`config.mk`:
```
export PLATFORM = ihp-sg13g2
export DESIGN_NAME = id_stage_pipe
export DESIGN_NICKNAME = d
export VERILOG_FILES = /design/src/rtl/id_pkg.sv /design/src/rtl/regfile_wf.sv /design/src/rtl/id_stage_pipe.sv
export SDC_FILE = /design/constraint.sdc
export NUM_CORES = 2
export LEC_CHECK = 0
export BUFFER_PORTS_ARGS = -buffer_cell sg13g2_buf_2
export CAP_MARGIN = 40
export CORE_MARGIN = 18
export CORE_UTILIZATION = 50
export CTS_CLUSTER_SIZE = 6
export DETAILED_ROUTE_END_ITERATION = 8
export GPL_TIMING_DRIVEN = 0
export PLACE_DENSITY = 0.69
export SLEW_MARGIN = 15
export SYNTH_ARGS = -nofsm -noshare
export SYNTH_HDL_FRONTEND = slang
export SYNTH_HIERARCHICAL = 1
export SYNTH_SLANG_ARGS = --single-unit
export TNS_END_PERCENT = 10
```
`constraint.sdc`:
```
create_clock -name clk -period 2.1 [get_ports clk]
set_input_delay 0.42 -clock clk [delete_from_list [all_inputs] [get_ports clk]]
set_output_delay 0.42 -clock clk [all_outputs]
set_load 0.01 [all_outputs]
```
`src/rtl/id_pkg.sv`:
```
// Shared definitions for the instruction-decode stage.
// Holds the default datapath sizes and the hazard-reason encoding used by
// the stall logic in id_stage_pipe.
package id_pkg;

  localparam int unsigned DATA_W_DEF = 32;
  localparam int unsigned REG_N_DEF  = 32;
  localparam int unsigned CTRL_W_DEF = 24;

  // Why the decode stage is refusing a new instruction this cycle.
  typedef enum logic [1:0] {
    HZ_NONE      = 2'd0,
    HZ_LOAD_USE  = 2'd1,
    HZ_RAW_NOFWD = 2'd2
  } hazard_e;

endpackage

```
`src/rtl/regfile_wf.sv`:
```
// Register file with two combinational read ports and one write port.
// A read of the address being written in the same cycle returns the write
// data (write-through). Entry 0 always reads as zero and ignores writes.
// All entries clear asynchronously on reset.
//
// Ports:
//   clk, rst_n              clock, asynchronous active-low reset
//   i_we, i_waddr, i_wdata  write port
//   i_raddr_a / o_rdata_a   read port A
//   i_raddr_b / o_rdata_b   read port B
module regfile_wf #(
  parameter int unsigned DATA_W = 32,
  parameter int unsigned REG_N  = 32,
  localparam int unsigned AW    = $clog2(REG_N)
) (
  input  logic              clk,
  input  logic              rst_n,
  input  logic              i_we,
  input  logic [AW-1:0]     i_waddr,
  input  logic [DATA_W-1:0] i_wdata,
  input  logic [AW-1:0]     i_raddr_a,
  output logic [DATA_W-1:0] o_rdata_a,
  input  logic [AW-1:0]     i_raddr_b,
  output logic [DATA_W-1:0] o_rdata_b
);

  logic [DATA_W-1:0] r_mem [REG_N];

  always_ff @(posedge clk or negedge rst_n) begin
    if (!rst_n) begin
      for (int i = 0; i < REG_N; i++) begin
        r_mem[i] <= '0;
      end
    end else if (i_we && (i_waddr != '0)) begin
      r_mem[i_waddr] <= i_wdata;
    end
  end

  always_comb begin
    o_rdata_a = '0;
    if (i_raddr_a != '0) begin
      o_rdata_a = (i_we && (i_waddr == i_raddr_a)) ? i_wdata : r_mem[i_raddr_a];
    end
  end

  always_comb begin
    o_rdata_b = '0;
    if (i_raddr_b != '0) begin
      o_rdata_b = (i_we && (i_waddr == i_raddr_b)) ? i_wdata : r_mem[i_raddr_b];
    end
  end

endmodule

```
`src/rtl/id_stage_pipe.sv`:
```
// Instruction-decode stage with the ID/EX pipeline register.
// Reads operands (MEM bypass > WB write-through > register array), detects
// load-use and, when forwarding is disabled, all RAW hazards, and inserts
// bubbles on stall, idle input or flush.
//
// Ports:
//   clk, rst_n                       clock, asynchronous active-low reset
//   in_valid / in_ready              IF/ID handshake
//   in_rs, in_rt, in_rd              register addresses of presented instruction
//   in_imm16, in_pc, in_ctrl         immediate, PC, opaque control bundle
//   in_is_load, in_uses_rt           load flag, rt-is-a-source flag
//   mem_regwr, mem_dst, mem_data     MEM-stage result for bypass
//   wb_regwr, wb_ovf, wb_dst, wb_data register-file write port
//   flush                            kill ID and ID/EX contents
//   out_*                            registered ID/EX fields
module id_stage_pipe import id_pkg::*; #(
  parameter int unsigned DATA_W = DATA_W_DEF,
  parameter int unsigned REG_N  = REG_N_DEF,
  parameter int unsigned CTRL_W = CTRL_W_DEF,
  parameter int unsigned FWD_EN = 1,
  localparam int unsigned AW    = $clog2(REG_N)
) (
  input  logic              clk,
  input  logic              rst_n,
  input  logic              in_valid,
  output logic              in_ready,
  input  logic [AW-1:0]     in_rs,
  input  logic [AW-1:0]     in_rt,
  input  logic [AW-1:0]     in_rd,
  input  logic [15:0]       in_imm16,
  input  logic [DATA_W-1:0] in_pc,
  input  logic [CTRL_W-1:0] in_ctrl,
  input  logic              in_is_load,
  input  logic              in_uses_rt,
  input  logic              mem_regwr,
  input  logic [AW-1:0]     mem_dst,
  input  logic [DATA_W-1:0] mem_data,
  input  logic              wb_regwr,
  input  logic              wb_ovf,
  input  logic [AW-1:0]     wb_dst,
  input  logic [DATA_W-1:0] wb_data,
  input  logic              flush,
  output logic              out_valid,
  output logic [DATA_W-1:0] out_busA,
  output logic [DATA_W-1:0] out_busB,
  output logic [DATA_W-1:0] out_imm32,
  output logic [DATA_W-1:0] out_pc,
  output logic [AW-1:0]     out_rd,
  output logic [AW-1:0]     out_rt,
  output logic [CTRL_W-1:0] out_ctrl,
  output logic              out_is_load
);

  localparam bit FwdOn = (FWD_EN != 0);

  logic              r_valid;
  logic [DATA_W-1:0] r_busa;
  logic [DATA_W-1:0] r_busb;
  logic [DATA_W-1:0] r_imm;
  logic [DATA_W-1:0] r_pc;
  logic [AW-1:0]     r_rd;
  logic [AW-1:0]     r_rt;
  logic [CTRL_W-1:0] r_ctrl;
  logic              r_is_load;

  logic              w_rf_we;
  logic [DATA_W-1:0] w_rf_a;
  logic [DATA_W-1:0] w_rf_b;
  logic              w_byp_a;
  logic              w_byp_b;
  logic [DATA_W-1:0] w_opa;
  logic [DATA_W-1:0] w_opb;
  logic [DATA_W-1:0] w_imm_ext;
  logic [AW-1:0]     w_idex_dst;
  logic              w_load_use;
  logic              w_raw_ex;
  logic              w_raw_mem;
  hazard_e           w_reason;
  logic              w_stall;
  logic              w_take;

  // An overflowing result must not reach the architectural state.
  assign w_rf_we = wb_regwr & ~wb_ovf;

  regfile_wf #(
    .DATA_W (DATA_W),
    .REG_N  (REG_N)
  ) u_rf (
    .clk       (clk),
    .rst_n     (rst_n),
    .i_we      (w_rf_we),
    .i_waddr   (wb_dst),
    .i_wdata   (wb_data),
    .i_raddr_a (in_rs),
    .o_rdata_a (w_rf_a),
    .i_raddr_b (in_rt),
    .o_rdata_b (w_rf_b)
  );

  // MEM bypass has priority over the write-through already done in the file.
  assign w_byp_a = FwdOn && mem_regwr && (mem_dst != '0) && (mem_dst == in_rs);
  assign w_byp_b = FwdOn && mem_regwr && (mem_dst != '0) && (mem_dst == in_rt);
  assign w_opa   = w_byp_a ? mem_data : w_rf_a;
  assign w_opb   = w_byp_b ? mem_data : w_rf_b;

  assign w_imm_ext = DATA_W'($signed(in_imm16));

  // Loads write rt; every other instruction carries its destination in rd
  // (the decoder routes rt into rd for immediate forms).
  assign w_idex_dst = r_is_load ? r_rt : r_rd;

  assign w_load_use = r_valid && r_is_load && (r_rt != '0) &&
                      ((r_rt == in_rs) || (in_uses_rt && (r_rt == in_rt)));
  assign w_raw_ex   = r_valid && (w_idex_dst != '0) &&
                      ((w_idex_dst == in_rs) || (in_uses_rt && (w_idex_dst == in_rt)));
  assign w_raw_mem  = mem_regwr && (mem_dst != '0) &&
                      ((mem_dst == in_rs) || (in_uses_rt && (mem_dst == in_rt)));

  always_comb begin
    w_reason = HZ_NONE;
    if (in_valid) begin
      if (w_load_use) begin
        w_reason = HZ_LOAD_USE;
      end else if (!FwdOn && (w_raw_ex || w_raw_mem)) begin
        w_reason = HZ_RAW_NOFWD;
      end
    end
  end

  // Flush wins over any stall raised in the same cycle.
  assign w_stall  = (w_reason != HZ_NONE) && !flush;
  assign in_ready = !w_stall || !rst_n;
  assign w_take   = in_valid && !w_stall && !flush;

  always_ff @(posedge clk or negedge rst_n) begin
    if (!rst_n) begin
      r_valid   <= 1'b0;
      r_busa    <= '0;
      r_busb    <= '0;
      r_imm     <= '0;
      r_pc      <= '0;
      r_rd      <= '0;
      r_rt      <= '0;
      r_ctrl    <= '0;
      r_is_load <= 1'b0;
    end else if (w_take) begin
      r_valid   <= 1'b1;
      r_busa    <= w_opa;
      r_busb    <= w_opb;
      r_imm     <= w_imm_ext;
      r_pc      <= in_pc;
      r_rd      <= in_rd;
      r_rt      <= in_rt;
      r_ctrl    <= in_ctrl;
      r_is_load <= in_is_load;
    end else begin
      // Bubble: fully zeroed so no downstream enable in the control bundle fires.
      r_valid   <= 1'b0;
      r_busa    <= '0;
      r_busb    <= '0;
      r_imm     <= '0;
      r_pc      <= '0;
      r_rd      <= '0;
      r_rt      <= '0;
      r_ctrl    <= '0;
      r_is_load <= 1'b0;
    end
  end

  assign out_valid   = r_valid;
  assign out_busA    = r_busa;
  assign out_busB    = r_busb;
  assign out_imm32   = r_imm;
  assign out_pc      = r_pc;
  assign out_rd      = r_rd;
  assign out_rt      = r_rt;
  assign out_ctrl    = r_ctrl;
  assign out_is_load = r_is_load;

endmodule

```
# ---- Word level (Yosys, flattened, before mapping)
# Index checks and enable logic that the tools add are counted.
# W data, S select, Z words.
dict set report totals {
  output_inout_bits 165
  register_bits 1188
  in_bits 170
  word_cells 107
}
dict set report classes {
  bitwise 5
  eq_ne 6
  magnitude_cmp 4
  mux 26
  reduce_logical 25
}
# op count
set ops {}
lappend ops {{$bwmux W1024} 1}
lappend ops {{$mux W32} 15}
lappend ops {{$bmux W32 S5} 2}
lappend ops {{$demux W32 S5} 1}
lappend ops {{$eq A5 B5 Y1} 6}
lappend ops {{$reduce_bool A5 Y1} 5}
lappend ops {{$mux W24} 1}
lappend ops {{$ge A6 B6 Y1 const B} 3}
lappend ops {{$not A5 Y6} 3}
lappend ops {{$logic_and A1 B1 Y1} 14}
lappend ops {{$mux W5} 2}
lappend ops {{$lt A6 B1 Y1 const B} 1}
lappend ops {{$logic_not A1 Y1} 3}
lappend ops {{$mux W1} 3}
lappend ops {{$logic_or A1 B1 Y1} 2}
lappend ops {{$mux W2} 1}
lappend ops {{$reduce_bool A2 Y1} 1}
lappend ops {{$and A1 B1 Y1} 1}
lappend ops {{$not A1 Y1} 1}

# ---- Logic depth before layout (Yosys ltp)
dict set report depth {
  ltp_word 12
  depth_mapped 12
  depth_no_buf 8
}

# ---- Modules after synthesis
# Netlist, hierarchy kept.
# mod cells_per_inst seq_area_each_um2 area_each_um2 n_inst
set by_module_without_submodules {}
lappend by_module_without_submodules {regfile_wf 3852 48596.9 100285.7 1}
lappend by_module_without_submodules {id_stage_pipe 525 7250.3 11800.8 1}

# ---- Least setup slack after synthesis
# OpenSTA, ideal clock, no wires.
dict set report synth_path {
  kind {input-to-reg}
  start {input port in_rs[2]}
  end {register r_busa[12] (netlist: out_busA[12])}
  n_path_buf 4
  setup_time_ns 0.118
  slack_ns 0.416
  arrival_ns 1.566
  path_stages 10
  required_ns 1.982
  cell_sequence {buf_16 -> buf_8 -> buf_8 -> buf_4 -> mux4_1 -> a221oi_1 -> nor2b_1 -> a21o_1 -> mux2_1 -> nor2b_2}
}
dict set report synth_between {
  elab_cells_between_ends 23
  cone_classes {eq/ne: 3; mux: 9; bitwise: 1; reduce/logical: 10}
}
# element line_no
set synth_rtl {}
lappend synth_rtl {{start: declaration} id_stage_pipe.sv:27} ;# input logic [AW-1:0] in_rs,
lappend synth_rtl {{$not A5 Y6 (implied by the code)} regfile_wf.sv:42} ;# o_rdata_a = (i_we && (i_waddr == i_raddr_a)) ? i_wdata : r_mem[i_raddr_a];
lappend synth_rtl {{$bmux W32 S5} regfile_wf.sv:42}
lappend synth_rtl {{$mux W32 (implied by the code) (2 in series)} regfile_wf.sv:42}
lappend synth_rtl {{$mux W32} regfile_wf.sv:42}
lappend synth_rtl {{$mux W32 (*)} regfile_wf.sv:41} ;# if (i_raddr_a != '0) begin
lappend synth_rtl {{named net w_rf_a[12]} id_stage_pipe.sv:67} ;# logic [DATA_W-1:0] w_rf_a;
lappend synth_rtl {{$mux W32 (*)} id_stage_pipe.sv:103} ;# assign w_opa = w_byp_a ? mem_data : w_rf_a;
lappend synth_rtl {{$mux W32 (*)} id_stage_pipe.sv:146} ;# end else if (w_take) begin
lappend synth_rtl {{end signal: assignment} id_stage_pipe.sv:148} ;# r_busa <= w_opa;
lappend synth_rtl {{end: declaration} id_stage_pipe.sv:57} ;# logic [DATA_W-1:0] r_busa;
# Mark *: on every way through the listed nets, which the timed path passes. The rest lies on a longest branch. The select of a mux whose other input is x is not followed.
# A chain may end at the register's enable or synchronous reset.

# ---- Final worst setup path
dict set report layout_path {
  start {input port in_rt[3]}
  end {register r_busb[29] (netlist: out_busB[29])}
}
dict set report layout_between {
  elab_cells_between_ends 24
  cone_classes {eq/ne: 3; mux: 9; bitwise: 1; reduce/logical: 11}
}
# element line_no
set layout_rtl {}
lappend layout_rtl {{start: declaration} id_stage_pipe.sv:28} ;# input logic [AW-1:0] in_rt,
lappend layout_rtl {{$not A5 Y6 (implied by the code)} regfile_wf.sv:49} ;# o_rdata_b = (i_we && (i_waddr == i_raddr_b)) ? i_wdata : r_mem[i_raddr_b];
lappend layout_rtl {{$bmux W32 S5} regfile_wf.sv:49}
lappend layout_rtl {{$mux W32 (implied by the code) (2 in series)} regfile_wf.sv:49}
lappend layout_rtl {{$mux W32} regfile_wf.sv:49}
lappend layout_rtl {{$mux W32 (*)} regfile_wf.sv:48} ;# if (i_raddr_b != '0) begin
lappend layout_rtl {{named net w_rf_b[29]} id_stage_pipe.sv:68} ;# logic [DATA_W-1:0] w_rf_b;
lappend layout_rtl {{$mux W32 (*)} id_stage_pipe.sv:104} ;# assign w_opb = w_byp_b ? mem_data : w_rf_b;
lappend layout_rtl {{$mux W32 (*)} id_stage_pipe.sv:146}
lappend layout_rtl {{end signal: assignment} id_stage_pipe.sv:149} ;# r_busb <= w_opb;
lappend layout_rtl {{end: declaration} id_stage_pipe.sv:58} ;# logic [DATA_W-1:0] r_busb;
# Marks and branches as above.

==> impl_metrics.py <==
metrics = {
    "status": {
        "status": "finished with violations",
        "violations": "fanout limit, setup timing",
    },
    "global_routing": {
        "overflow": 0,
        "grt_pass1_vias": 47000,
        "track_usage": 0.201,
        "grt_max_degree": 17,
        "grt_pass1_wl_mm": 534,
        "antenna_found_initial": 10,
    },
    "drt": {
        "num_vias": 49700,
        "ant_nets": 0,
        "drtIter0Drc": 7067,
        "wl_per_cell_um": 74.9,
        "firstDrtPassIters": 8,
        "finalWirelength_mm": 418,
        "via_per_inst": 8.91,
        "drc_errors": 0,
    },
    "cts": {
        "cts_tree": "done",
        "path_clk_slew_ps": 20,
        "cts_max_path_buffers": 4,
        "clk_latency_ps": 450,
        "cts_max_level": 5,
        "hold_buffers": 0,
        "clock-root-buffer": "buf_16",
        "cts_made_buffers": 239,
        "cts_sinks": 1140,
    },
    "timing": {
        "hold_ws_ps": 130,
        "worst_slew_pin_slew_ps": 617,
        "timing.final.ws_setup_ps": -141,
        "post-route-period-util": 1.07,
        "max_freq_mhz": 446,
        "skew_ps": 16.0,
        "drv_slew": 0,
        "period_needed_ps": 2240,
        "rsz0062_at_grt": "yes",
        "setup_viol": 49,
        "setup-tns-final_ps": -2920,
        "fanout_violations": 1,
        "relSlewSlack": 0.754,
        "hold_viol": 0,
    },
    "synthesis": {
        "synth_common_cells": "mux2_1, dfrbpq_1, mux4_1, buf_1, buf_4",
        "synthCells": 4377,
        "synth-seq-cells": 1140,
        "synth.net_count": 4547,
        "netlist.top_cell.by_area": "dfrbpq_1",
        "yosysWarningCount": 4,
        "synth_top_area_frac": 0.498,
        "synth.distinct_cells": 36,
        "ys_seq_area_frac": 0.498,
        "synth_area_per_cell_um2": 25.6,
        "yosysMostFrequentCell": "mux2_1",
        "synthesis.area_mm2": 0.112,
        "ys.flop_type": "dfrbpq_1",
        "synth_area_leaders": "dfrbpq_1, mux2_1, mux4_1",
    },
    "critical_path": {
        "critPathSlowestCell": "buf_2",
        "path_class": "in2reg",
        "critPathMaxStageDelay_ps": 230,
        "worstPathArrival_ps": 2560,
        "required_ps": 2420,
        "cp_top_family": "buffers and inverters",
        "critPathBufInv": 8,
        "path_cells": "buf_2 > buf_4 > buf_4 > buf_2 > buf_2 > buf_4 > buf_2 > buf_2 > nor4_1 > nor4_1 > a21o_1 > mux2_1 > nor2b_2",
        "cp_common_cell": "buf_2",
        "cp-start-kind": "primary input",
        "crit_fanout": 8,
        "setup.worst_path.end_class": "flip-flop",
    },
    "place": {
        "gp_congestion": 0.613,
        "dp_hpwl_mm": 336,
        "io_buffers": 299,
        "dpl.cell_count": 5320,
        "dp_slack_ps": -2600,
        "post_dp_cell_area_mm2": 0.120,
    },
    "floorplan": {
        "die_area_mm2": 0.260,
        "pin_count": 335,
        "row_count": 125,
        "die_y_um": 509,
        "n_tap_cell": 0,
        "floorplan.initialDensity": 0.502,
        "die_w_um": 509,
        "core_mm2": 0.223,
    },
    "final_layout": {
        "drive_gt1_frac": 0.227,
        "final_nets": 5741,
        "syn2layout_area_growth_pct": 19.7,
        "finish.utilization": 0.601,
        "fin_cells": 5576,
        "design_area_mm2": 0.134,
    },
    "job": {
        "max_cap_violations": 0,
    },
    "power_and_ir_drop": {
        "finalPower_mw": 66.7,
        "p_per_area_mw_per_mm2": 497,
        "leakagePower_nw": 6860,
        "irDropWorstVdd_uv": 10700,
    },
    "hold_path": {
        "hp-class": "in2reg",
    },
}
[path summary, 6_finish.rpt]
path                                                   from                          end  slack (ps)  cells past startpoint
max in group asynchronous                             rst_n  u_rf/r_mem[367]$_DFFE_PN0P_         230                      6
worst max-delay path                               in_rt[3]       out_busB[29]$_DFF_PN0_        -140                     13
worst max register to register          out_rt[2]$_DFF_PN0_        out_busA[5]$_DFF_PN0_         240                     10
min in group asynchronous                             rst_n  u_rf/r_mem[984]$_DFFE_PN0P_         660                      2
worst min register to register  u_rf/r_mem[212]$_DFFE_PN0P_  u_rf/r_mem[212]$_DFFE_PN0P_         330                      1
worst min-delay path                              in_pc[28]         out_pc[28]$_DFF_PN0_         130                      3
[cell families (layout without fill, tap and decap cells)]
kind of cell              after synthesis  in the layout  synth area share
muxes                                1643           1643             0.345
other                                   0              5                 0
DFF                                  1140           1140             0.498
buffers and inverters                 627           1821            0.0686
xor gates and xnor gates               30             30           0.00388
AOI/OAI and AO/OA                     305            305            0.0316
and+or+nand+nor                       632            632            0.0526
[worst reg2reg max path, stage delays in order, from the launching register on]
cell and delay, ps:
dfrbpq_1 220, xor2_1 130, nor4_2 150, a22oi_1 140, o21ai_1 130, buf_4 150
buf_16 90, buf_4 210, buf_16 140, buf_1 280, nor2b_2 80
[routing by layer]
layer | wire length (um) | GRT usage | part of all wire
Metal5 | 11600 | 0.0149 | 0.028
Metal4 | 61200 | 0.0644 | 0.15
Metal3 | 185000 | 0.324 | 0.44
Metal2 | 160000 | 0.411 | 0.38
[sequential cells by signal, summed over array words and instances (netlist names)]
register     flops
out_valid        1
out_rd           5
out_busA        32
out_is_load      1
out_imm32       16
out_busB        32
out_ctrl        24
out_pc          32
out_rt           5
u_rf/r_mem     992
[layout by cell type (no fill, tap or decap), drive strengths merged, types with 27 or more instances in the layout]
cell | Yosys | layout
nand2 | 35 | 35
mux2 | 1199 | 1199
buf | 536 | 1730
dfrbpq | 1140 | 1140
a21o | 44 | 44
a221oi | 99 | 99
inv | 91 | 91
nor3 | 43 | 43
o21ai | 98 | 98
nor4 | 51 | 51
nor2b | 102 | 102
mux4 | 444 | 444
and2 | 27 | 27
a22oi | 45 | 45
nor2 | 219 | 219
nand2b | 75 | 75
[report_power, final]
part,switching (mW),total [mW],internal (mW)
registers,1.41,34.3,32.9
logic,3.75,7.99,4.24
clock network,7.76,24.4,16.7
[final cells by class]
class,count,area (um2)
Buffer,536,8070
Antenna cell,5,27.2
Timing Repair Buffer,953,10000
Clock buffer,241,10900
Fill cell,10000,89200
Multi-Input combinational cell,2610,48800
Inverter,91,503
Sequential cell,1140,55800
[timing repair]
| item | CTS | global route |
|---|---|---|
| endpoints found under the hold margin | 0 | 0 |
| setup buffers | 13 | 8 |
| pin swaps | 36 | 26 |
| endpoints found under the setup margin | 99 | 57 |
| resized for setup | 419 | 107 |
Note: power is estimated with default switching activity, not from simulation.
